<file path="src/rtl/uart_cmd_ctrl.sv">
// Purpose: turns W/R/L byte packets from the UART into single-cycle RAM strobes and LED register updates.
// Latency: ram_we and cmd_done 1 cycle after the W data byte; ram_re 1 cycle after the R address byte,
//          with LEDs updated 3 cycles after it; an L data byte reaches the LEDs on the next cycle.
// Backpressure: rx_hold is high while a read is in flight. A byte that arrives then is dropped and counted as an error.
// Ports:
//   CLK, reset (synchronous, active-high)
//   rx_data/rx_valid/rx_error  receiver byte stream and framing-error pulse
//   rx_hold                    receiver flow control
//   ram_addr/ram_wdata/ram_we/ram_re/ram_rdata   RAM port; read data returns 1 cycle after ram_re
//   leds                       LED register (active-high)
//   cmd_done                   completion pulse
//   err_count                  saturating protocol error count
module uart_cmd_ctrl #(
   parameter int ADDR_W  = 8,
   parameter int TIMEOUT = 12000000
) (
   input  logic              CLK,
   input  logic              reset,
   input  logic [7:0]        rx_data,
   input  logic              rx_valid,
   input  logic              rx_error,
   output logic              rx_hold,
   output logic [ADDR_W-1:0] ram_addr,
   output logic [7:0]        ram_wdata,
   output logic              ram_we,
   output logic              ram_re,
   input  logic [7:0]        ram_rdata,
   output logic [7:0]        leds,
   output logic              cmd_done,
   output logic [7:0]        err_count
);

   localparam logic [2:0] S_IDLE    = 3'd0;
   localparam logic [2:0] S_W_ADDR  = 3'd1;
   localparam logic [2:0] S_W_DATA  = 3'd2;
   localparam logic [2:0] S_R_ADDR  = 3'd3;
   localparam logic [2:0] S_L_DATA  = 3'd4;
   localparam logic [2:0] S_R_ISSUE = 3'd5;
   localparam logic [2:0] S_R_WAIT  = 3'd6;

   localparam logic [7:0] CMD_W = 8'h57;
   localparam logic [7:0] CMD_R = 8'h52;
   localparam logic [7:0] CMD_L = 8'h4C;

   // The timer only ever reaches TIMEOUT-1, so clog2(TIMEOUT) bits suffice.
   localparam int              TW     = (TIMEOUT > 1) ? $clog2(TIMEOUT) : 1;
   localparam int              TMAX_I = (TIMEOUT > 0) ? TIMEOUT - 1 : 0;
   localparam logic [TW-1:0]   TMAX   = TMAX_I[TW-1:0];

   logic [2:0]    state;
   logic [TW-1:0] timer;
   logic          ram_we_q;
   logic          ram_re_q;
   logic          in_pkt;
   logic          timed_out;
   logic          bad_cmd;
   logic          err_evt;

   assign rx_hold = (state == S_R_ISSUE) || (state == S_R_WAIT);
   assign in_pkt  = (state == S_W_ADDR) || (state == S_W_DATA) ||
                    (state == S_R_ADDR) || (state == S_L_DATA);

   // A byte arriving on the final allowed cycle still wins over the timeout.
   assign timed_out = (TIMEOUT != 0) && in_pkt && !rx_valid && !rx_error && (timer == TMAX);

   assign bad_cmd = (state == S_IDLE) && rx_valid &&
                    (rx_data != CMD_W) && (rx_data != CMD_R) && (rx_data != CMD_L);

   // All error sources merge into a single increment per cycle.
   assign err_evt = rx_error || (rx_valid && rx_hold) || bad_cmd || timed_out;

   // Strobes are masked while reset is high, so a write queued just before reset never reaches the RAM.
   assign ram_we = ram_we_q && !reset;
   assign ram_re = ram_re_q && !reset;

   always_ff @(posedge CLK) begin
      if (reset) begin
         state     <= S_IDLE;
         timer     <= '0;
         leds      <= 8'h01;
         ram_addr  <= '0;
         ram_wdata <= 8'h00;
         ram_we_q  <= 1'b0;
         ram_re_q  <= 1'b0;
         cmd_done  <= 1'b0;
         err_count <= 8'h00;
      end else begin
         ram_we_q <= 1'b0;
         ram_re_q <= 1'b0;
         cmd_done <= 1'b0;

         if (err_evt && (err_count != 8'hFF)) begin
            err_count <= err_count + 8'd1;
         end

         // Any byte inside a packet restarts the inter-byte timer, as does leaving the packet states.
         if (!in_pkt || rx_valid || rx_error || timed_out || (TIMEOUT == 0)) begin
            timer <= '0;
         end else begin
            timer <= timer + TW'(1);
         end

         if (rx_error || timed_out) begin
            state <= S_IDLE;
         end else begin
            case (state)
               S_IDLE: begin
                  if (rx_valid) begin
                     case (rx_data)
                        CMD_W:   state <= S_W_ADDR;
                        CMD_R:   state <= S_R_ADDR;
                        CMD_L:   state <= S_L_DATA;
                        default: state <= S_IDLE;
                     endcase
                  end
               end
               S_W_ADDR: begin
                  if (rx_valid) begin
                     ram_addr <= rx_data[ADDR_W-1:0];
                     state    <= S_W_DATA;
                  end
               end
               S_W_DATA: begin
                  if (rx_valid) begin
                     ram_wdata <= rx_data;
                     ram_we_q  <= 1'b1;
                     cmd_done  <= 1'b1;
                     state     <= S_IDLE;
                  end
               end
               S_R_ADDR: begin
                  if (rx_valid) begin
                     ram_addr <= rx_data[ADDR_W-1:0];
                     ram_re_q <= 1'b1;
                     state    <= S_R_ISSUE;
                  end
               end
               S_L_DATA: begin
                  if (rx_valid) begin
                     leds     <= rx_data;
                     cmd_done <= 1'b1;
                     state    <= S_IDLE;
                  end
               end
               S_R_ISSUE: begin
                  // ram_re is high this cycle. Completion is flagged in the cycle the data returns.
                  cmd_done <= 1'b1;
                  state    <= S_R_WAIT;
               end
               S_R_WAIT: begin
                  leds  <= ram_rdata;
                  state <= S_IDLE;
               end
               default: state <= S_IDLE;
            endcase
         end
      end
   end

endmodule

</file>
<file path="config.mk">
export PLATFORM = ihp-sg13g2
export DESIGN_NAME = uart_cmd_ctrl
export DESIGN_NICKNAME = d
export VERILOG_FILES = /design/src/rtl/uart_cmd_ctrl.sv
export SDC_FILE = /design/constraint.sdc
export NUM_CORES = 1
export LEC_CHECK = 0
export BUFFER_PORTS_ARGS = -buffer_cell sg13g2_buf_1
export CAP_MARGIN = 10
export CORE_ASPECT_RATIO = 1.75
export CORE_MARGIN = 35
export CORE_UTILIZATION = 42
export CTS_CLUSTER_SIZE = 8
export DETAILED_ROUTE_END_ITERATION = 8
export PLACE_DENSITY_LB_ADDON = 0.12
export SYNTH_ARGS = -nofsm -noshare
export SYNTH_HDL_FRONTEND = slang
export SYNTH_SLANG_ARGS = --single-unit
</file>
<file path="constraint.sdc">
create_clock -name CLK -period 2.9 [get_ports CLK]
set_input_delay 0.58 -clock CLK [delete_from_list [all_inputs] [get_ports CLK]]
set_output_delay 0.58 -clock CLK [all_outputs]
set_load 0.02 [all_outputs]
</file>
==> results of run 1 <==
power by group:
part | total, mW | switching [mW] | internal (mW)
Combinational | 0.0549 | 0.0371 | 0.0177
Clock | 1.13 | 0.300 | 0.825
Sequential | 1.16 | 0.00371 | 1.16
cell usage after synthesis:
cell type / number / area (um2)
a21oi_1: 26 / 235.9
a22oi_1: 1 / 10.85
and2_1: 2 / 18.14
and3_1: 6 / 76.20
and4_1: 4 / 58.06
and4_2: 1 / 16.33
buf_1: 14 / 101.6
dfrbpq_1: 62 / 3037
inv_1: 9 / 48.99
mux2_1: 12 / 217.7
nand2_1: 38 / 275.8
nand2b_1: 7 / 63.50
nand3_1: 14 / 127.0
nand3b_1: 3 / 38.10
nand4_1: 11 / 119.8
nor2_1: 55 / 399.2
nor2b_1: 10 / 90.72
nor3_1: 15 / 136.1
nor4_1: 3 / 32.66
nor4_2: 1 / 21.77
o21ai_1: 17 / 154.2
or2_1: 3 / 27.22
or3_1: 3 / 38.10
or4_1: 1 / 14.52
tiehi: 1 / 7.258
xnor2_1: 7 / 101.6
xor2_1: 17 / 246.8
critical path, stage by stage, from the launching register on:
cell	delay [ns]
dfrbpq_1	0.23
and4_2	0.25
nand4_1	0.26
nor4_2	0.37
nand3_1	0.24
or3_1	0.17
a21oi_1	0.07
how the worst min path moves through the flow:
stage / startpoint / endpoint / slack (ns) / cells past startpoint
4_1_cts: err_count[5] / err_count[5] / 0.30 / 2
3_5_place_dp: err_count[5] / err_count[5] / 0.29 / 2
3_3_place_gp: err_count[5] / err_count[5] / 0.28 / 2
6_report: err_count[5] / err_count[5] / 0.29 / 2
2_1_floorplan: timer[21] / timer[21] / 0.29 / 2
5_1_grt: ram_addr[0] / ram_addr[0] / 0.32 / 2
sequential cells by signal (all words and copies together) (netlist names):
signal and cells:
cmd_done 1, err_count 8, leds 8, ram_addr 8, ram_re_q 1, ram_wdata 8
ram_we_q 1, state 3, timer 24
per-stage QoR:
step	power, mW	instances	cell area [um2]	utilization [%]	setup WS [ns]
2_1_floorplan	1.206	404	6158	-	1.145
3_5_place_dp	1.228	459	6557	49.37	0.9915
4_1_cts	2.368	478	7317	55.10	1.198
6_report	2.345	478	7317	55.10	1.186
3_3_place_gp	1.227	459	6557	49.37	0.9815
5_1_grt	2.406	478	7317	55.10	1.041
kinds of logic after synthesis:
group | count (synthesis) | synth area share (%)
AOI/OAI and AO/OA | 44 | 7.015
xor gates and xnor gates | 24 | 6.095
buffers and inverters | 23 | 2.635
DFF | 62 | 53.14
muxes | 12 | 3.810
other | 1 | 0.1270
and+or+nand+nor | 177 | 27.17
final cells by class:
class                      count  area (um2)
clock buffer                  17       749.3
clock inverter                 2       10.89
fill                         744        5964
inverter                       9       48.99
multi-input combinational    257        2520
sequential                    62        3037
tie                           62       450.0
timing repair buffer          69       500.8
per-layer routing:
layer | GRT usage [%] | share of wire [%] | up-vias
Metal2 | 12.70 | 58 | 1213
Metal3 | 6.819 | 38 | 47
Metal5 | 0 | 0 | -
Metal4 | 0.3315 | 3.2 | 0
Metal1 | - | - | 1433
==> metrics.csv, run 1 <==
stage,metric,value,unit
status,outcome,finished with violations,
status,failing checks,fanout limit,
global_route,first-pass GRT wire length,18480,um
detailed_routing,residual DRC count,0,
die,core box area,13280,um2
worst_setup_path,Worst R2R End,timer[21],
clock_tree,CTS tree,done,
clock_tree,post-CTS setup buffers,0,
sta,Period minus WS final,1.714,ns
detailed_routing,sum of routed wire segments on Metal2,7103,um
synth,area of the mapped netlist,5715,um2
die,tap cells,0,
clock_tree,CTS H-Tree Depth,4,
sta,Final Hold Viols,0,
detailed_routing,final wirelength,12150,um
sta,Rel. slew slack,79.56,%
sta,Final setup violation count,0,
sta,Final Skew,0.006291,ns
synth,synthesized area per cell,16.66,um2
cells_and_area,share of cells above drive strength 1,3.975,%
worst_setup_path,Worst Setup EP,timer[21],
die,I/O pins,56,
detailed_routing,WL per Instance,25.41,um
sta,max-fanout violation count,1,
detailed_routing,WL Metal4,383,um
cells_and_area,post-layout net count,498,
power_and_ir_drop,pwr/cell area,320.5,nW/um2
synth,Yosys reg bits,62,
sta,Slew Limit Fails,0,
die,width of the chip,158.2,um
placement,RePlAce Congestion,0.5379,
sta,Hold Slack,0.2937,ns
sta,period utilization,59.11,%
global_route,largest net degree at the start of global routing,17,
worst_setup_path,flop2flop setup slack,1.19,ns
synth,Yosys warning total,1,
power_and_ir_drop,Lkg Pwr,408.9,nW
synth,"Seq/Total Area, Yosys",53.14,%
cells_and_area,most frequent cells in the layout,"buf_1 (69), dfrbpq_1 (62), tiehi (62), nor2_1 (55), nand2_1 (38)",
detailed_routing,1st-pass router iterations,4,
worst_setup_path,Worst EP arrival,1.88,ns
cells_and_area,Layout area overhead,28.03,%
worst_setup_path,CP required,3.07,ns
worst_setup_path,R2R Path Start,timer[1],
global_route,global-route usage over all layers,4.826,%
cells_and_area,"most common cell after layout, fill and taps aside",buf_1,
worst_setup_path,Critical Path End Type,flip-flop,
clock_tree,CTS hold repair buffers,0,
clock_tree,clk buf depth,2,
power_and_ir_drop,Peak supply drop,2.519,mV
worst_setup_path,Setup Crit Path Kind,reg -> reg,
global_route,grt ovf,0,
synth,Post-Synthesis Cells,343,
worst_setup_path,Critical Path Start,timer[1],
synth,count of different cell masters after synthesis,27,
placement,IO buf count,55,
detailed_routing,vias per cell,5.634,
detailed_routing,routed wl Metal3,4662,um
global_route,initial antenna violation count,0,
die,cell row count,40,
die,die area,35480,um2
detailed_routing,initial drt markers,155,
placement,Post-DP HPWL,9897,um
clock_tree,CTS Buf Count,17,
global_route,vias in the first global route,2770,
clock_tree,CTS resizes,0,
die,Die H,224.3,um
min_path,hold crit path type,reg -> reg,
die,initial core utilization,43.03,%
detailed_routing,Via Count,2693,
cells_and_area,# diodes,0,
clock_tree,insertion delay to the later sink of the worst-skew pair,0.29,ns
sta,Tightest Pin Transition,0.5124,ns
clock_tree,root buffer cell,buf_8,
worst_setup_path,Worst Setup Start Kind,flip-flop,
clock_tree,"Reg clk slew, reported paths",0.03,ns
detailed_routing,antenna-violating nets left,0,
sta,RSZ-0062 raised after global routing,no,
worst_setup_path,CP max FO,8,
sta,setup TNS,0,ns
worst_setup_path,cells on worst reg2reg path,6,
job,max cap viols,0,
sta,max frequency,0.5834,GHz
clock_tree,Sink Count,62,
(Power assumes the default switching activity.)
==> inputs of run 2 (changes only) <==
==> constraint.sdc (replaced) <==
create_clock -name CLK -period 1.8 [get_ports CLK]
set_input_delay 0.36 -clock CLK [delete_from_list [all_inputs] [get_ports CLK]]
set_output_delay 0.36 -clock CLK [all_outputs]
set_load 0.02 [all_outputs]
==> metrics.csv, run 2 (synthesized netlist as in run 1, its figures left out) <==
stage,metric,value,unit
die,I/O pins,56,
cells_and_area,most frequent cells in the layout,"buf_1 (81), dfrbpq_1 (62), tiehi (62), nor2_1 (55), nand2_1 (38)",
cells_and_area,"Core Util, Final",55.75,%
power_and_ir_drop,Clock power frac,48.1,%
power_and_ir_drop,logic gate share of total power,2.4,%
power_and_ir_drop,Overall Power,3.783,mW
cells_and_area,max reg flops,24,
placement,RePlAce Congestion,0.5421,
worst_setup_path,Worst EP arrival,1.64,ns
power_and_ir_drop,Reg power frac,49.6,%
clock_tree,CTS hold repair buffers,0,
worst_setup_path,Setup Crit Path Kind,reg -> reg,
sta,period utilization,81.15,%
sta,Rel. slew slack,86.61,%
die,tap cells,0,
min_path,hold crit path type,reg -> reg,
global_route,largest net degree at the start of global routing,17,
cells_and_area,"most common cell after layout, fill and taps aside",buf_1,
sta,Final WS setup,0.3392,ns
clock_tree,CTS H-Tree Depth,4,
sta,RSZ-0062 raised after global routing,no,
sta,Slew Limit Fails,0,
die,core box area,13280,um2
status,outcome,finished with violations,
cells_and_area,share of cells above drive strength 1,3.878,%
cells_and_area,post-layout net count,510,
sta,Period minus WS final,1.461,ns
clock_tree,"Reg clk slew, reported paths",0.03,ns
clock_tree,CTS Buf Count,17,
placement,Post-DP HPWL,10090,um
die,width of the chip,158.2,um
detailed_routing,initial drt markers,176,
sta,max frequency,0.6846,GHz
detailed_routing,final wirelength,12220,um
job,max cap viols,0,
clock_tree,Sink Count,62,
die,die area,35480,um2
status,failing checks,fanout limit,
worst_setup_path,CP required,1.97,ns
global_route,GR Util Metal3,6.627,%
global_route,grt ovf,0,
cells_and_area,# diodes,0,
power_and_ir_drop,Switching Share,14.62,%
cells_and_area,largest register by flop count,timer,
detailed_routing,residual DRC count,0,
global_route,first-pass GRT wire length,18480,um
sta,max-fanout violation count,1,
global_route,routing usage on Metal2,13.20,%
placement,post-place setup slack,0.2491,ns
clock_tree,clk buf depth,2,
worst_setup_path,CP max FO,5,
detailed_routing,WL per Instance,24.94,um
power_and_ir_drop,Lkg Pwr,398.8,nW
clock_tree,CTS tree,done,
detailed_routing,vias per cell,5.494,
sta,setup TNS,0,ns
global_route,initial antenna violation count,0,
die,Die H,224.3,um
worst_setup_path,Worst Setup Start Kind,flip-flop,
sta,Tightest Pin Transition,0.3358,ns
cells_and_area,Layout area overhead,29.56,%
die,cell row count,40,
placement,IO buf count,55,
placement,Placed Cells,471,
sta,Hold Slack,0.2951,ns
worst_setup_path,Critical Path End Type,flip-flop,
global_route,vias in the first global route,2614,
global_route,global-route usage over all layers,4.898,%
power_and_ir_drop,switching power,0.5530,mW
cells_and_area,Post-Layout Inst Area,7405,um2
placement,Post-DP Area,6644,um2
power_and_ir_drop,Int Power,3.230,mW
clock_tree,root buffer cell,buf_8,
clock_tree,CTS resizes,0,
sta,Final setup violation count,0,
detailed_routing,Via Count,2692,
detailed_routing,1st-pass router iterations,4,
clock_tree,insertion delay to the later sink of the worst-skew pair,0.29,ns
power_and_ir_drop,Peak supply drop,8.821,mV
die,initial core utilization,43.03,%
power_and_ir_drop,pwr/cell area,510.9,nW/um2
global_route,Metal4 GRT Util,0.3806,%
sta,Final Hold Viols,0,
sta,Final Skew,0.008245,ns
detailed_routing,antenna-violating nets left,0,
clock_tree,post-CTS setup buffers,0,
cells_and_area,Non-Filler Instances,490,
global_route,grt peak-use layer,Metal2,
[run 2: cell count changes in the layout (fill, tap and decap cells not counted), sizes merged]
cell and delta:
buf +12
[run 2: path summary, 6_finish.rpt]
check	startpoint	endpoint	slack, ns	cells after the start
max	timer[1]	err_count[2]	0.34	6
min	err_count[5]	err_count[5]	0.30	2
max reg2reg	timer[1]	err_count[2]	0.34	6
min reg2reg	err_count[5]	err_count[5]	0.30	2
[run 2: metal layers]
metal | part of all wire (%) | vias to the layer above | routed length (um)
Metal3 | 38 | 64 | 4658
Metal5 | 0 | - | 0
Metal2 | 56 | 1175 | 6839
Metal4 | 5.9 | 0 | 725
Metal1 | - | 1453 | -
[run 2: critical path: stages, from the launching register on]
cell      delay (ns)
dfrbpq_1        0.22
nand4_1         0.20
nor3_1          0.20
nand4_1         0.22
nand3_1         0.16
and4_1          0.19
mux2_1          0.16
[run 2: final cells by class]
| type | count | area, um2 |
|---|---|---|
| fillers | 761 | 5877 |
| repair buffers | 81 | 587.9 |
| clock buffers | 17 | 749.3 |
| clock inverters | 2 | 10.89 |
| inverters | 9 | 48.99 |
| tie cells | 62 | 450.0 |
| multi-input cells | 257 | 2520 |
| flip-flops and latches | 62 | 3037 |
[run 2: power by group through the flow]
stage	Clock [mW]	Sequential (mW)	Combinational (mW)
2_1_floorplan	0	1.89	0.0495
3_3_place_gp	0	1.89	0.0854
3_5_place_dp	0	1.89	0.0865
4_1_cts	1.85	1.88	0.0869
5_1_grt	1.93	1.88	0.0990
6_report	1.82	1.88	0.0891
